**src/rtl/regfile_wport_arbiter_pkg.sv**
```systemverilog
// Shared types and constants for the RegFile write-port arbiter.
// Reset level, register bus widths and the arbiter FSM states.
package regfile_wport_arbiter_pkg;

  localparam logic RST_ENABLE = 1'b0;
  localparam int   REG_AW     = 5;
  localparam int   REG_DW     = 32;

  typedef enum logic [1:0] {
    ST_IDLE,
    ST_PEND,
    ST_FORCE
  } arb_state_t;

endpackage

```
**src/rtl/regwr_fifo.sv**
```systemverilog
// Circular queue of pending MDU results: addr, data and a kill bit
// per entry; wrap-around pointers plus count.
// Ports: i_push/i_pop enqueue/dequeue; i_kill_en/i_kill_addr mark
// matching live entries dead; i_raddr1/2 look up live entries
// (o_hit1/2); o_head_* present the oldest entry; o_empty/o_full/o_last
// report occupancy. REGARB_FWD_EN adds o_fwd_data1/2 (youngest match).
module regwr_fifo
  import regfile_wport_arbiter_pkg::*;
#(
  parameter int DEPTH = 2
) (
  input  logic              clk,
  input  logic              rst,
  input  logic              i_push,
  input  logic [REG_AW-1:0] i_push_addr,
  input  logic [REG_DW-1:0] i_push_data,
  input  logic              i_pop,
  input  logic              i_kill_en,
  input  logic [REG_AW-1:0] i_kill_addr,
  input  logic [REG_AW-1:0] i_raddr1,
  input  logic [REG_AW-1:0] i_raddr2,
  output logic              o_empty,
  output logic              o_full,
  output logic              o_last,
  output logic [REG_AW-1:0] o_head_addr,
  output logic [REG_DW-1:0] o_head_data,
  output logic              o_head_kill,
`ifdef REGARB_FWD_EN
  output logic [REG_DW-1:0] o_fwd_data1,
  output logic [REG_DW-1:0] o_fwd_data2,
`endif
  output logic              o_hit1,
  output logic              o_hit2
);

  localparam int AW = $clog2(DEPTH);

  logic [REG_AW-1:0] r_addr [DEPTH];
  logic [REG_DW-1:0] r_data [DEPTH];
  logic [DEPTH-1:0]  r_kill;
  logic [AW-1:0]     r_wptr;
  logic [AW-1:0]     r_rptr;
  logic [AW:0]       r_cnt;

  logic [DEPTH-1:0]  w_occ;
  logic [DEPTH-1:0]  w_kmatch;
  logic [DEPTH-1:0]  w_live1;
  logic [DEPTH-1:0]  w_live2;
  logic              w_push;
  logic              w_pop;

  assign o_empty = (r_cnt == '0);
  assign o_full  = (r_cnt == (AW+1)'(DEPTH));
  assign o_last  = (r_cnt == (AW+1)'(1));
  assign w_push  = i_push && !o_full;
  assign w_pop   = i_pop && !o_empty;

  assign o_head_addr = r_addr[r_rptr];
  assign o_head_data = r_data[r_rptr];
  assign o_head_kill = r_kill[r_rptr];

  // Per-entry compares; occupancy is the entry's age below count.
  always_comb begin
    w_occ    = '0;
    w_kmatch = '0;
    w_live1  = '0;
    w_live2  = '0;
    for (int i = 0; i < DEPTH; i++) begin
      w_occ[i] = {1'b0, AW'(AW'(i) - r_rptr)} < r_cnt;
      w_kmatch[i] = w_occ[i] && (r_addr[i] == i_kill_addr);
      w_live1[i] = w_occ[i] && !r_kill[i]
                   && (r_addr[i] == i_raddr1);
      w_live2[i] = w_occ[i] && !r_kill[i]
                   && (r_addr[i] == i_raddr2);
    end
  end

  assign o_hit1 = |w_live1;
  assign o_hit2 = |w_live2;

`ifdef REGARB_FWD_EN
  // Walk oldest to youngest so the last match wins.
  always_comb begin
    o_fwd_data1 = '0;
    o_fwd_data2 = '0;
    for (int k = 0; k < DEPTH; k++) begin
      if (w_live1[AW'(r_rptr + AW'(k))])
        o_fwd_data1 = r_data[AW'(r_rptr + AW'(k))];
      if (w_live2[AW'(r_rptr + AW'(k))])
        o_fwd_data2 = r_data[AW'(r_rptr + AW'(k))];
    end
  end
`endif

  always_ff @(posedge clk) begin
    if (rst == RST_ENABLE) begin
      r_wptr <= '0;
      r_rptr <= '0;
      r_cnt  <= '0;
      r_kill <= '0;
      for (int i = 0; i < DEPTH; i++) begin
        r_addr[i] <= '0;
        r_data[i] <= '0;
      end
    end else begin
      if (i_kill_en)
        r_kill <= r_kill | w_kmatch;
      // Slot being pushed is never occupied, so it stays unkilled.
      if (w_push) begin
        r_addr[r_wptr] <= i_push_addr;
        r_data[r_wptr] <= i_push_data;
        r_kill[r_wptr] <= 1'b0;
        r_wptr         <= r_wptr + AW'(1);
      end
      if (w_pop)
        r_rptr <= r_rptr + AW'(1);
      unique case ({w_push, w_pop})
        2'b10:   r_cnt <= r_cnt + (AW+1)'(1);
        2'b01:   r_cnt <= r_cnt - (AW+1)'(1);
        default: r_cnt <= r_cnt;
      endcase
    end
  end

endmodule

```
**src/rtl/regfile_wport_arbiter.sv**
```systemverilog
// Shares the RegFile write port between MEM/WB (always wins) and queued
// MDU results; starved results raise stall_req. Optional: REGARB_FWD_EN.
// Ports: pipe_* MEM/WB write; mdu_* MDU result in + mdu_ready;
// wb_* registered RegFile write; id_re/id_raddr 1/2 in, hazard1/2 out;
// stall_req registered freeze request; fwd_valid/fwd_data 1/2 with FWD.
module regfile_wport_arbiter
  import regfile_wport_arbiter_pkg::*;
#(
  parameter int FIFO_DEPTH = 2,
  parameter int MAX_WAIT   = 4
) (
  input  logic        clk,
  input  logic        rst,
  input  logic        pipe_we,
  input  logic [4:0]  pipe_addr,
  input  logic [31:0] pipe_data,
  input  logic        mdu_valid,
  output logic        mdu_ready,
  input  logic [4:0]  mdu_addr,
  input  logic [31:0] mdu_data,
  output logic        wb_we,
  output logic [4:0]  wb_addr,
  output logic [31:0] wb_data,
  input  logic        id_re1,
  input  logic        id_re2,
  input  logic [4:0]  id_raddr1,
  input  logic [4:0]  id_raddr2,
`ifdef REGARB_FWD_EN
  output logic        fwd_valid1,
  output logic        fwd_valid2,
  output logic [31:0] fwd_data1,
  output logic [31:0] fwd_data2,
`endif
  output logic        hazard1,
  output logic        hazard2,
  output logic        stall_req
);

  localparam int WW = $clog2(MAX_WAIT + 1);

  arb_state_t  r_state;
  arb_state_t  w_state_next;
  logic [WW-1:0] r_wait;
  logic        r_stall;
  logic        r_wb_we;
  logic [4:0]  r_wb_addr;
  logic [31:0] r_wb_data;

  logic        w_empty;
  logic        w_full;
  logic        w_last;
  logic [4:0]  w_head_addr;
  logic [31:0] w_head_data;
  logic        w_head_kill;
  logic        w_hit1;
  logic        w_hit2;
  logic        w_grant;
  logic        w_push;
  logic        w_pop;
  logic        w_rd1;
  logic        w_rd2;
`ifdef REGARB_FWD_EN
  logic [31:0] w_fwd1;
  logic [31:0] w_fwd2;
`endif

  // A write to r0 is a no-op, so it leaves the slot free.
  assign w_grant   = pipe_we && (pipe_addr != '0);
  assign mdu_ready = !w_full;
  // r0 results are accepted but never enter the queue.
  assign w_push    = mdu_valid && !w_full && (mdu_addr != '0);
  assign w_pop     = !w_grant && !w_empty;
  assign w_rd1     = id_re1 && (id_raddr1 != '0);
  assign w_rd2     = id_re2 && (id_raddr2 != '0);

  regwr_fifo #(
    .DEPTH (FIFO_DEPTH)
  ) u_fifo (
    .clk         (clk),
    .rst         (rst),
    .i_push      (w_push),
    .i_push_addr (mdu_addr),
    .i_push_data (mdu_data),
    .i_pop       (w_pop),
    .i_kill_en   (w_grant),
    .i_kill_addr (pipe_addr),
    .i_raddr1    (id_raddr1),
    .i_raddr2    (id_raddr2),
    .o_empty     (w_empty),
    .o_full      (w_full),
    .o_last      (w_last),
    .o_head_addr (w_head_addr),
    .o_head_data (w_head_data),
    .o_head_kill (w_head_kill),
`ifdef REGARB_FWD_EN
    .o_fwd_data1 (w_fwd1),
    .o_fwd_data2 (w_fwd2),
`endif
    .o_hit1      (w_hit1),
    .o_hit2      (w_hit2)
  );

`ifdef REGARB_FWD_EN
  assign fwd_valid1 = w_rd1 && w_hit1;
  assign fwd_valid2 = w_rd2 && w_hit2;
  assign fwd_data1  = w_fwd1;
  assign fwd_data2  = w_fwd2;
  assign hazard1    = 1'b0;
  assign hazard2    = 1'b0;
`else
  assign hazard1    = w_rd1 && w_hit1;
  assign hazard2    = w_rd2 && w_hit2;
`endif

  assign wb_we     = r_wb_we;
  assign wb_addr   = r_wb_addr;
  assign wb_data   = r_wb_data;
  assign stall_req = r_stall;

  always_comb begin
    w_state_next = r_state;
    unique case (r_state)
      ST_IDLE: begin
        if (w_push)
          w_state_next = ST_PEND;
      end
      ST_PEND: begin
        if (r_wait == WW'(MAX_WAIT))
          w_state_next = ST_FORCE;
        else if (w_pop && w_last && !w_push)
          w_state_next = ST_IDLE;
      end
      ST_FORCE: begin
        if (w_empty && !w_push)
          w_state_next = ST_IDLE;
      end
      default: w_state_next = ST_IDLE;
    endcase
  end

  always_ff @(posedge clk) begin
    if (rst == RST_ENABLE) begin
      r_state   <= ST_IDLE;
      r_wait    <= '0;
      r_stall   <= 1'b0;
      r_wb_we   <= 1'b0;
      r_wb_addr <= '0;
      r_wb_data <= '0;
    end else begin
      r_state <= w_state_next;
      r_stall <= (w_state_next == ST_FORCE);
      if (w_empty || w_pop)
        r_wait <= '0;
      else if (r_wait != WW'(MAX_WAIT))
        r_wait <= r_wait + WW'(1);
      if (w_grant) begin
        r_wb_we   <= 1'b1;
        r_wb_addr <= pipe_addr;
        r_wb_data <= pipe_data;
      end else if (w_pop && !w_head_kill) begin
        r_wb_we   <= 1'b1;
        r_wb_addr <= w_head_addr;
        r_wb_data <= w_head_data;
      end else begin
        r_wb_we   <= 1'b0;
        r_wb_addr <= '0;
        r_wb_data <= '0;
      end
    end
  end

endmodule

```
**config.mk**
```make
export PLATFORM = ihp-sg13g2
export DESIGN_NAME = regfile_wport_arbiter
export DESIGN_NICKNAME = d
export VERILOG_FILES = /design/src/rtl/regfile_wport_arbiter_pkg.sv /design/src/rtl/regwr_fifo.sv /design/src/rtl/regfile_wport_arbiter.sv
export SDC_FILE = /design/constraint.sdc
export NUM_CORES = 1
export LEC_CHECK = 0
export BUFFER_PORTS_ARGS = -buffer_cell sg13g2_buf_2
export CAP_MARGIN = 20
export CORE_ASPECT_RATIO = 2
export CORE_MARGIN = 30
export CORE_UTILIZATION = 50
export DETAILED_ROUTE_END_ITERATION = 6
export PLACE_DENSITY = 0.75
export SYNTH_ARGS = -nofsm -noshare
export SYNTH_HDL_FRONTEND = slang
export SYNTH_SLANG_ARGS = --single-unit
```
**constraint.sdc**
```tcl
create_clock -name clk -period 1.2 [get_ports clk]
set_input_delay 0.24 -clock clk [delete_from_list [all_inputs] [get_ports clk]]
set_output_delay 0.24 -clock clk [all_outputs]
set_load 0.03 [all_outputs]
```
After elaboration in Yosys (flattened, before gate mapping) --
Memory sizes are Yosys's and may differ from the RTL's. A register that Yosys moved wholly into a read port is not among the register bits. Cells that the tools add are included.
Word-level totals: register bits 50, bits in writable memories 74, input bits 90, output and inout bits 42, logic and storage cells 119, memories kept 2
Memory list:
- u_fifo.r_data | words 2, width 32, read ports 1, clocked after memory_dff 1, wr ports 2, RTL line regwr_fifo.sv:39 | logic [REG_DW-1:0] r_data [DEPTH];
- u_fifo.r_addr | words 2, width 5, read ports 3, clocked after memory_dff 1, wr ports 2, RTL line regwr_fifo.sv:38 | logic [REG_AW-1:0] r_addr [DEPTH];
Operators by class: add/subtract/negate cells 7, magnitude comparators 5, equal/unequal tests 15, multiplexer cells 33, bitwise gates (word level) 4, reductions and logical operators 43
Operator list (number):
- $mux 32 | 3
- $reduce_or 32->1 | 1
- $eq 5x5->1 | 6
- $logic_and 1x1->1 | 23
- $reduce_bool 5->1 | 4
- $mux 1 | 17
- $mux 5 | 3
- $mux 2 | 7
- $eq 2x2->1 const B | 4
- $logic_not 1->1 | 7
- $eq 2x1->1 const B | 3
- $pmux 2 s3 | 1
- $reduce_or 2->1 | 3
- $reduce_or 5->1 | 1
- $logic_not 2->1 | 2
- $lt 1x2->1 | 2
- $lt 1x2->1 const B | 2
- $pmux 2 s2 | 1
- $add 3x1->3 const B | 1
- $eq 3x3->1 const B | 1
- $ne 3x3->1 const B | 1
- $add 1x1->1 const B | 2
- $add 2x1->2 const B | 1
- $and 2x2->2 | 1
- 9 further kinds | 10

Longest topological paths before layout --
Gate-level depths: netlist of the first run.
depth after elaboration 10, depth in mapped cells 9, depth with buffers taken out 5

By module --
A second synthesis of the first run with hierarchy kept.
Unflattened totals: cell total of the unflattened synthesis 706, area total of the unflattened synthesis 11091.4 um2
Modules (own cells, without submodules):
- regwr_fifo | times used 1, cells each 488, area each 7424.5 um2, sequential area each 3968.1 um2
- regfile_wport_arbiter | times used 1, cells each 218, area each 3666.9 um2, sequential area each 2106.5 um2

Worst setup path before layout of the first run --
No wires, ideal clock.
kind input-to-reg, start input port mdu_addr[1], end memory u_fifo.r_data[1][10], library setup time 0.119 ns, data arrival time 1.029 ns, data required time 1.081 ns, slack 0.052 ns, stages 8, path buffers 3, path through nor4_2 a221oi_1 buf_4 and3_2 buf_8 buf_16 and2_1 a21o_1
RTL lines:
- start, declared | RTL line regfile_wport_arbiter.sv:19 | input logic [4:0] mdu_addr,
- end, declared | RTL line regwr_fifo.sv:39

==> results.md, run 1 <==
* Status: complete, but fails checks
* Violated checks: fanout limit, setup timing
* Mapped Cells at 617
* CTS Sinks at 124
* DRC errors left at 0
* Global-route wire length before repair at around 39000 µm
* Min-Delay Endpoint: wb_data[21]
* Total global routing track utilization at 0.0790
* Period minus WS final at about 1.4 ns
* Chip height at 268 µm
* Unrepaired setup endpoints after global routing: true
* Register-to-Register Path Depth at 12
* Worst Path Required at 0.96 ns
* Fraction of layout cells with a size suffix above 1 at 0.304
* Vias in the first global route at 5523
* Post-route ant nets at 0
* Fillcell total at 886
* Placed Cells incl. Taps at 912
* Final worst-path cycle share at 1.16
* Share of the synthesized area in the top cell type at 0.560
* Clk buf depth at 3
* Largest net degree at the start of global routing at 17
* Violation count after the first detailed-route iteration at approximately 320
* Commonest non-fill, non-tap cell in the layout: buf_2
* Clk_skew at 0.00871 ns
* Post-Layout Cell Count at 1003
* Vias post-DR at 5465
* Cts bufs inserted at 49
* Worst Slack Setup Final at -0.195 ns
* Crit end category: primary output
* Max-slew headroom at 0.906
* Hpwl dp at around 19000 µm
* Worst r2r src: u_fifo.r_cnt[0]
* Fin. max-slew vios at 0
* Synthesized cell area at 0.0108 mm²
* Actual slew at the worst max-slew pin at 0.236 ns
* GP Congestion at 0.556
* Hold Crit Start: pipe_data[21]
* Max IR drop VDD at 0.00732 V
* Crit path DAT at 1.15 ns
* Routed len/inst at 27.4 µm
* Setup Crit Path Kind: reg -> out
* Hold WC Path Type: in -> reg
* DR WL Metal3 at 12100 µm
* TritonRoute pass-1 iters at 5
* TritonCTS clock tree: done
* Vias per cell at 5.45
* Clock latency on the worst-skew pair at 0.37 ns
* Hold Violations, Final at 0
* Worst-path clk slew at 0.02 ns
* Syn_area_per_cell at 17.6 µm²
* Sequential cell area fraction in the yosys report at 0.560
* Root buf cell: buf_8
* Cell taking the most area after synthesis: dfrbpq_1
* # H-tree levels at 5
* Core Util, Final at 0.738
* Most frequent cells in the layout: buf_2 (146), tiehi (124), dfrbpq_1 (113)
* Achievable frequency at 0.717 GHz
* Pleak at slightly above 500 nW
* Synth top area cells: dfrbpq_1 (56%), o21ai_1 (6.4%), a21o_1 (4.7%)
* Post-layout nets at 1091
* Starting Density at 0.503
* Max-fanout violation count at 1
* CP Launch Type: flop
* Synth cell types at 35
* Port Buffers at 131
* Max_cap viols at 0
* Die width at 164 µm
* Hold path depth at 3
* Antenna Cells at 0
* R2R Setup Slk at -0.15 ns
* Antenna violations before repair at 0
* Reg2reg end: u_fifo.r_addr[0][0]
* Total chip power at approximately 0.013 W
* Final wirelength at between 20000 and 30000 µm
* Metal4 routed WL at between 1500 and 2000 µm
* Top Ports at around 130
* GRT overflow at 0
* Core area at 0.0216 mm²
* Yosys reg bits at 124
* PwrDens at 794 mW/mm²
* Final setup vio count at 80
* Crit-path max FO at 5
* Yosys warns at 1
* Area grow syn2layout at 46.7%
* Row cnt at 55
* DRT Metal2 WL at 13800 µm
* Tap cells at 0
* Setup WS pre-CTS at -0.131 ns
* Die area at 0.0440 mm²
[report_power, final]
| part | switching, W | internal, W | total, W |
|---|---|---|---|
| clock | 0.00160 | 0.00395 | 0.00555 |
| sequential | 0.0000714 | 0.00588 | 0.00595 |
| combinational | 0.000601 | 0.000538 | 0.00114 |
[critical path, cell delays in order (launching register included)]
cell and delay [ns]:
dfrbpq_2 0.22, xor2_1 0.12, nor3_1 0.10, nand4_1 0.11, a21oi_1 0.10, buf_2 0.13
[what timing repair did]
action | 4_1_cts | 5_1_grt
pin swaps | 42 | 69
setup buffers | 25 | 22
resized for setup | 60 | 54
endpoints found under the setup margin | 19 | 81
hold buffers | 0 | 0
[flip-flops by register name, indices dropped and copies added (netlist names), 2 cells and up, named ones only]
register / flops
u_fifo.r_data: 64
u_fifo.r_kill: 2
u_fifo.r_cnt: 2
wb_addr: 5
u_fifo.r_addr: 10
r_wait: 3
r_state: 2
wb_data: 32
[cells by family after synthesis]
group,share of synthesized area
simple gates,0.150
compound gates,0.159
flops,0.560
buf+inv,0.0835
xor+xnor,0.0442
mux,0.00335
other cells,0.000669
[routing by layer]
layer,up-vias,part of all wire,track usage
Metal4,0,0.056,0.00484
Metal1,2773,-,-
Metal3,225,0.44,0.128
Metal5,-,0,0
Metal2,2467,0.50,0.189
[layout make-up]
| cell class | instances | area, µm² | share of cell area |
|---|---|---|---|
| inverters | 46 | 263 | 0.0165 |
| repair buffers | 256 | 3090 | 0.194 |
| clock inverters | 4 | 21.8 | 0.00137 |
| clock buffers | 49 | 1500 | 0.0945 |
| tie cells | 124 | 900 | 0.0566 |
| multi-input cells | 400 | 4040 | 0.254 |
| flip-flops and latches | 124 | 6090 | 0.383 |
[metrics by stage]
stage               setup TNS [ns]  hold WS [ns]  instance area (µm²)
finish                       -8.56        0.0345                15900
global route                -17.40        0.0142                15900
CTS                          -2.15        0.0120                15400
detailed placement           -7.31         0.281                13300
global placement             -3.65         0.278                13300
floorplan                        0         0.275                11700
[how the worst max path moves through the flow]
stage,cells past startpoint,end,from,slack [ns]
6_report,5,hazard1,u_fifo.r_addr[1][2],-0.19
5_1_grt,6,hazard1,u_fifo.r_cnt[0],-0.29
4_1_cts,6,hazard1,u_fifo.r_cnt[0],-0.21
3_5_place_dp,9,u_fifo.r_data[0][27],mdu_addr[1],-0.13
3_3_place_gp,9,u_fifo.r_data[0][27],mdu_addr[1],-0.07
2_1_floorplan,8,u_fifo.r_data[1][10],mdu_addr[1],0.05
[cells in the mapped netlist]
master / number
xor2_1: 18
nand2_2: 1
nor4_2: 1
nand3_1: 7
buf_2: 6
nand3b_1: 1
mux2_1: 2
nand2b_1: 4
tiehi: 1
o21ai_1: 76
or2_1: 1
and2_1: 40
a21oi_2: 2
nand2_1: 70
nor2_1: 41
nand4_1: 6
a221oi_1: 1
or4_1: 3
buf_8: 7
nor4_1: 3
a22oi_1: 5
dfrbpq_1: 124
nor3_1: 7
inv_1: 45
a21oi_1: 47
buf_4: 11
xnor2_1: 15
nor3_2: 1
a21o_1: 40
buf_16: 3
buf_1: 19
and3_2: 1
and3_1: 1
nor2b_1: 6
inv_2: 1
(Power assumes the default switching activity.)
==> run 2, diff against run 1 <==
Settings changed: CORE_UTILIZATION 50 to 51, CTS_BUF_LIST set to sg13g2_buf_8, PLACE_DENSITY 0.75 to 0.77.
==> run 2 against run 1 <==
Against the previous run:
- the flow still finishes with violations (fanout limit, setup timing)
- count of clock-buffer cells in the layout unchanged
- utilization fell by 0.23 points
- sequential power about the same
- sequential share of layout area grew 1.2 points
- first-iteration DRC count fell by 9.0%
- routed wire length shrank 4.0%
- power down 9.6%
- critical path type is now reg -> reg
- largest power group unchanged
==> results.md, run 2 (synthesis gave the netlist of run 1 again) <==
* Largest net degree at the start of global routing at 17 (unchanged)
* Pleak at 480 nW (-4.7%)
* Worst hold slack at 0.101 ns (+0.0665 ns)
* Antenna violations before repair at 0 (unchanged)
* Period minus WS final at 1.43 ns (+0.0390 ns)
* Starting Density at 0.517 (+0.0141)
* Max-slew headroom at 0.899 (-0.00720)
* Actual slew at the worst max-slew pin at 0.254 ns (+0.0181 ns)
* Fin. max-slew vios at 0 (unchanged)
* CP Launch Point: u_fifo.r_cnt[0]
* Critical Path End: u_fifo.r_data[0][11]
* Hold Violations, Final at 0 (unchanged)
* Die width at 163 µm (-0.62%)
* Cts bufs inserted at 49 (unchanged)
* DRC errors left at 0 (unchanged)
* PwrDens at 741 mW/mm² (-6.7%)
* Vias in the first global route at 5378 (-2.6%)
* Violation count after the first detailed-route iteration at 294 (-9.0%)
* Final wirelength at 26400 µm (-4.0%)
* Post-route ant nets at 0 (unchanged)
* Top Ports at 132 (unchanged)
* Worst r2r src: u_fifo.r_cnt[0]
* Fraction of layout cells with a size suffix above 1 at 0.299 (-0.00549)
* TritonCTS clock tree: done
* Top reg by flops: u_fifo.r_data
* Chip height at 266 µm (-0.77%)
* Final setup vio count at 80 (unchanged)
* Die area at 0.0434 mm² (-1.4%)
* Reg2reg end: u_fifo.r_data[0][11]
* Post-CTS Hold Buffers at 0 (unchanged)
* Vias per cell at 5.44 (-0.18%)
* Crit path DAT at 1.61 ns (+0.46 ns)
* Violated checks: fanout limit, setup timing
* Antenna Cells at 0 (unchanged)
* Max_cap viols at 0 (unchanged)
* Hold WC Path Type: in -> reg
* # H-tree levels at 5 (unchanged)
* Most frequent cells in the layout: buf_2 (141), tiehi (124), dfrbpq_1 (113)
* Area grow syn2layout at 42.2%
* Max IR drop VDD at 0.0195 V (+170%)
* Global-route wire length before repair at 38100 µm (-1.2%)
* Unrepaired setup endpoints after global routing: true
* Commonest non-fill, non-tap cell in the layout: buf_2
* Post-layout nets at 1086 (-0.46%)
* Clock latency on the worst-skew pair at 0.30 ns (-0.07 ns)
* Worst-path clk slew at 0.03 ns (about the same)
* CTS Sinks at 124 (unchanged)
* Final worst-path cycle share at 1.19 (+0.0325)
* Tap cells at 0 (unchanged)
* Total global routing track utilization at 0.0805 (+0.00151)
* Max reg flops at 64 (unchanged)
* TritonRoute pass-1 iters at 4 (-1)
* Crit end category: flop
* Setup TNS at -14.41 ns (-5.85 ns)
* Achievable frequency at 0.698 GHz (-2.7%)
* Row cnt at 54 (-1.8%)
* Fillcell total at 893 (+0.79%)
* Register-to-Register Path Depth at 11 (-1)
* R2R Setup Slk at -0.23 ns (-0.08 ns)
* Clk buf depth at 3 (unchanged)
* Vias post-DR at 5428 (-0.68%)
* Crit-path max FO at 8 (+3)
* GRT overflow at 0 (unchanged)
* Core area at 0.0210 mm² (-2.7%)
* GP Congestion at 0.550 (-1.1%)
* Setup Crit Path Kind: reg -> reg
* Status: complete, but fails checks
* Port Buffers at 131 (unchanged)
* CP Launch Type: flop
* Worst Path Required at 1.38 ns (+0.42 ns)
* Clk_skew at 0.00742 ns (-0.00129 ns)
* Worst Slack Setup Final at -0.234 ns (-0.0390 ns)
* Setup WS pre-CTS at -0.153 ns (-0.0220 ns)
* Routed len/inst at 26.5 µm (-3.5%)
* Hpwl dp at 19700 µm (+4.3%)
* Max-fanout violation count at 1 (unchanged)
* Root buf cell: buf_8
-- run 2: critical path: stages, from the launching register on --
cell	delay [ns]
dfrbpq_2	0.20
buf_2	0.08
buf_8	0.07
inv_4	0.03
a221oi_1	0.24
buf_4	0.19
buf_1	0.10
nand2_2	0.08
nand2_2	0.09
buf_8	0.10
buf_8	0.08
o21ai_1	0.06
-- run 2: worst min-delay path by stage --
stage,start,end,slack (ns),cells past startpoint
6_report,pipe_data[23],wb_data[23],0.10,3
5_1_grt,pipe_data[20],wb_data[20],0.07,3
4_1_cts,pipe_data[16],wb_data[16],0.08,3
3_5_place_dp,u_fifo.r_data[0][25],u_fifo.r_data[0][25],0.30,2
3_3_place_gp,r_wait[0],r_wait[0],0.29,1
2_1_floorplan,r_wait[0],r_wait[0],0.28,1
-- run 2: per-stage QoR --
| step | util | cells | instance area (µm²) | total power (W) |
|---|---|---|---|---|
| after floorplan | - | 740 | 11700 | 0.00648 |
| after global placement | 0.638 | 912 | 13400 | 0.00684 |
| after detailed placement | 0.638 | 912 | 13400 | 0.00687 |
| after CTS | 0.724 | 988 | 15200 | 0.0114 |
| after global routing | 0.736 | 998 | 15400 | 0.0118 |
| final | 0.736 | 998 | 15400 | 0.0114 |
-- run 2: cell type report --
cell class                      instances  area [µm²]  share of cell area
Tie cell                              124         900              0.0583
Clock inverter                          4        21.8             0.00141
Clock buffer                           49        1160              0.0749
Inverter                               46         256              0.0166
Timing Repair Buffer                  251        2980               0.193
Sequential cell                       124        6090               0.395
Multi-Input combinational cell        400        4020               0.260
-- run 2: what timing repair did --
action	in CTS	in global routing
setup endpoints to repair	31	105
gates cloned	0	0
pin swaps	51	8
resized for setup	78	19
setup buffers	23	11
-- run 2: power breakdown --
part	switching, W	total (W)	internal, W
logic	0.000578	0.00109	0.000508
registers	0.0000718	0.00595	0.00588
clock network	0.00141	0.00440	0.00299
-- run 2: metal layers --
metal	vias to the layer above	global-route usage	wire, µm	part of all wire
Metal2	2448	0.214	14100	0.53
Metal5	-	0	0	0
Metal1	2765	-	-	-
Metal4	0	0.00115	1390	0.052
Metal3	215	0.117	10900	0.41
==> run 3, diff against run 2 <==
Settings changed: ABC_AREA set to 1, CORE_MARGIN 30 to 22, PLACE_DENSITY 0.77 to 0.76.
==> run 3 against run 2 <==
Against the previous run:
- the flow still finishes with violations (fanout limit, setup timing)
- power up 9.2%
- non-clock buffer count down 9
- worst setup slack better by 0.086 ns
- sequential cell count unchanged
- design area up 0.68%
- routed wire length down 3.6%
- combinational power up 70%
- area after synthesis up 0.70%
- largest power group unchanged
- register-to-register slack better by 0.20 ns
- sequential power up 4.5%
- global-route usage up 1.1 points
- maximum frequency up 6.3%
==> results.md, run 3 <==
* Status: complete, but fails checks
* Violated checks: fanout limit, setup timing
* Vias post-DR at 5575 (+2.7%)
* Max IR drop VDD at 0.00712 V (-64%)
* Synth cell types at 28 (-20%)
* Post-CTS Hold Buffers at 0 (unchanged)
* Sequential cell area fraction in the yosys report at 0.556 (-0.00390)
* Synthesized cell area at 0.0109 mm² (+0.70%)
* Commonest cells in the netlist: inv_1 (128), nand2_1 (127), dfrbpq_1 (124), o21ai_1 (121), nor2_1 (48)
* # H-tree levels at 5 (unchanged)
* Clk_skew at 0.00673 ns (-0.000695 ns)
* Post-Layout Cell Count at 1088 (+9.0%)
* Setup Crit Path Kind: reg -> out
* Clock latency on the worst-skew pair at 0.30 ns (about the same)
* Int Pwr at 0.00988 W (+5.4%)
* Placed Area at 0.0135 mm² (+0.70%)
* Setup WS pre-CTS at -0.0981 ns (+0.0551 ns)
* Clock group share of total power at 0.353 (-0.032)
* Total global routing track utilization at 0.0912 (+0.0107)
* Synth top area cells: dfrbpq_1 (56%), o21ai_1 (10%), nand2_1 (8.4%)
* Global-route wire length before repair at 37200 µm (-2.5%)
* Tap cells at 0 (unchanged)
* Max reg flops at 64 (unchanged)
* GRT overflow at 0 (unchanged)
* Commonest non-fill, non-tap cell in the layout: buf_2
* Gate power share at 0.149 (+0.054)
* Port Buffers at 131 (unchanged)
* Max-fanout violation count at 1 (unchanged)
* Hpwl dp at 18600 µm (-5.6%)
* GP Congestion at 0.539 (-2.0%)
* Area grow syn2layout at 42.2% (about the same)
* Main combinational cell family by area after synthesis: simple AND/OR/NAND/NOR gates
* Yosys warns at 1 (unchanged)
* Final setup vio count at 15 (-81%)
* Compound-Gate Fraction of Synth Area at 0.148 (-0.0107)
* Post-route cell area at 0.0155 mm² (+0.68%)
* CP Launch Point: u_fifo.r_addr[1][4]
* Crit path largest cell delay at 0.20 ns (-0.04 ns)
* Fin. max-slew vios at 0 (unchanged)
* Routed len/inst at 23.4 µm (-12%)
* Crit path DAT at 1.11 ns (-0.50 ns)
* Area share of and/or/nand/nor cells after synthesis at 0.153 (+0.00294)
* Root buf cell: buf_8
* Share of the synthesized area in the top cell type at 0.556 (-0.00390)
* Top reg by flops: u_fifo.r_data
* XOR/XNOR share of the synthesized area at 0.0306 (-0.0136)
* Worst-path clk slew at 0.02 ns (about the same)
* Fraction of layout cells with a size suffix above 1 at 0.292 (-0.00632)
* Period minus WS final at 1.35 ns (-0.0855 ns)
* Crit-path most repeated cell: buf_2
* Achievable frequency at 0.742 GHz (+6.3%)
* Crit path cell chain: buf_2 -> xnor2_1 -> nand2_2 -> nor3_2 -> a21oi_1 -> nor2_1 -> buf_2
* CTS Sinks at 124 (unchanged)
* PwrDens at 804 mW/mm² (+8.5%)
* Vias per cell at 5.12 (-5.8%)
* Post-route ant nets at 0 (unchanged)
* TritonCTS clock tree: done
* Max-slew headroom at 0.915 (+0.0168)
* Worst Path Required at 0.96 ns (-0.42 ns)
* Reg power frac at 0.498 (-0.022)
* Cts bufs inserted at 49 (unchanged)
* NetSw at 0.00260 W (+26%)
* Yosys reg bits at 124 (unchanged)
* Final worst-path cycle share at 1.12 (-0.0713)
* CP Launch Type: flop
* Most frequent cells in the layout: buf_2 (152), inv_1 (128), tiehi (124)
* Die width at 147 µm (-9.6%)
* Placed Cells incl. Taps at 1005 (+10%)
* Hold WC Path Type: in -> reg
* Max_cap viols at 0 (unchanged)
* Violation count after the first detailed-route iteration at 395 (+34%)
* Fillcell total at 967 (+8.3%)
* Hold Crit Start: mdu_data[17]
* Vias in the first global route at 5427 (+0.91%)
* Chip height at 251 µm (-5.7%)
* Crit-path max FO at 4 (-4)
* Worst r2r src: u_fifo.r_cnt[0]
* Storage element area at 0.00609 mm² (unchanged)
* Final wirelength at 25500 µm (-3.6%)
* Most numerous cell in the Yosys netlist: inv_1
* Hold Violations, Final at 0 (unchanged)
* Clk buf depth at 3 (unchanged)
* Syn_area_per_cell at 15.5 µm² (-12%)
* DRC errors left at 0 (unchanged)
* Cell taking the most area after synthesis: dfrbpq_1
* Starting Density at 0.519 (+0.00121)
* Crit end category: primary output
* Unrepaired setup endpoints after global routing: true
* Multi-input gate area at 0.00383 mm² (-4.6%)
* Die area at 0.0370 mm² (-15%)
* Row cnt at 54 (unchanged)
* Top Ports at 132 (unchanged)
* Ys flop type: dfrbpq_1
* Mapped Cells at 703 (+14%)
* TritonRoute pass-1 iters at 4 (unchanged)
* Post-layout nets at 1176 (+8.3%)
* Mux cell area share after synthesis at 0 (-0.00335)
* Worst Slack Setup Final at -0.148 ns (+0.0855 ns)
* Antenna Cells at 0 (unchanged)
* Sw Ratio at 0.208 (+0.0283)
* Pleak at 462 nW (-3.7%)
* Actual slew at the worst max-slew pin at 0.212 ns (-0.0422 ns)
* Largest net degree at the start of global routing at 17 (unchanged)
* CP max stage cell: dfrbpq_2
* Core area at 0.0211 mm² (+0.47%)
* Antenna violations before repair at 0 (unchanged)
==> run 3: cell types whose count changed in the layout (fill, tap and decap cells not counted), moves of 6 or more <==
cell / previous run / this run
xnor2_1: 15 / 6
o21ai_1: 76 / 121
buf_8: 81 / 74
nand2_1: 41 / 83
and2_1: 40 / 4
nor2b_1: 6 / 0
nand2_2: 30 / 48
a21o_1: 40 / 0
nand3_1: 7 / 14
buf_1: 59 / 51
inv_1: 49 / 128
buf_2: 141 / 152
==> run 3: path summary, 6_finish.rpt <==
check                         endpoint  slack, ns  cells after the start
setup / recovery               hazard2      -0.15                      7
setup reg to reg       u_fifo.r_cnt[0]      -0.03                     11
hold reg to reg    u_fifo.r_data[0][1]       0.28                      2
hold / removal    u_fifo.r_data[1][17]       0.11                      3
==> run 3: layout make-up <==
type,instances,area share
multi-input cells,414,0.247
repair buffers,242,0.180
inverters,131,0.0477
clock buffers,49,0.0744
tie cells,124,0.0579
flip-flops and latches,124,0.392
clock inverters,4,0.00140
==> run 3: logic make-up (layout without fill, tap and decap cells) <==
group                     after synthesis  count (layout)
xor gates and xnor gates               23              23
AOI/OAI and AO/OA                     176             176
buffers and inverters                 164             426
and+or+nand+nor                       215             215
other                                   1             124
DFF                                   124             124
==> run 3: per-stage QoR <==
| stage | hold slack, ns | total power [W] | util | TNS [ns] |
|---|---|---|---|---|
| floorplan | 0.249 | 0.00720 | - | 0 |
| global placement | 0.276 | 0.00774 | 0.640 | -1.39 |
| detailed placement | 0.280 | 0.00777 | 0.640 | -2.08 |
| CTS | 0.0906 | 0.0122 | 0.704 | -0.294 |
| global route | 0.0836 | 0.0129 | 0.737 | -5.26 |
| finish | 0.112 | 0.0125 | 0.737 | -0.405 |
==> run 3: what timing repair did <==
item	CTS	global route
pin swaps	8	21
setup endpoints to repair	34	106
setup buffers	14	17
resized for setup	25	89
==> run 3: per-layer routing <==
layer,up-vias,share of wire,wire (µm),GRT usage
Metal1,2965,-,-,-
Metal2,2405,0.56,14400,0.257
Metal3,205,0.38,9760,0.123
Metal4,0,0.053,1350,0.00201
Metal5,-,0,0,0
==> run 3: power groups by stage <==
stage               clock network [W]  logic [W]  registers (W)
floorplan                           0   0.000906        0.00629
global placement                    0    0.00150        0.00624
detailed placement                  0    0.00153        0.00625
CTS                           0.00441    0.00160        0.00621
global route                  0.00464    0.00204        0.00624
finish                        0.00441    0.00185        0.00622
==> run 3: worst max-delay path: cells and delay by family, from the launching register on <==
family                    cells  cell delay, ns
and+or+nand+nor               3            0.23
buffers and inverters         2            0.21
DFF                           1            0.20
xor gates and xnor gates      1            0.11
AOI/OAI and AO/OA             1            0.06
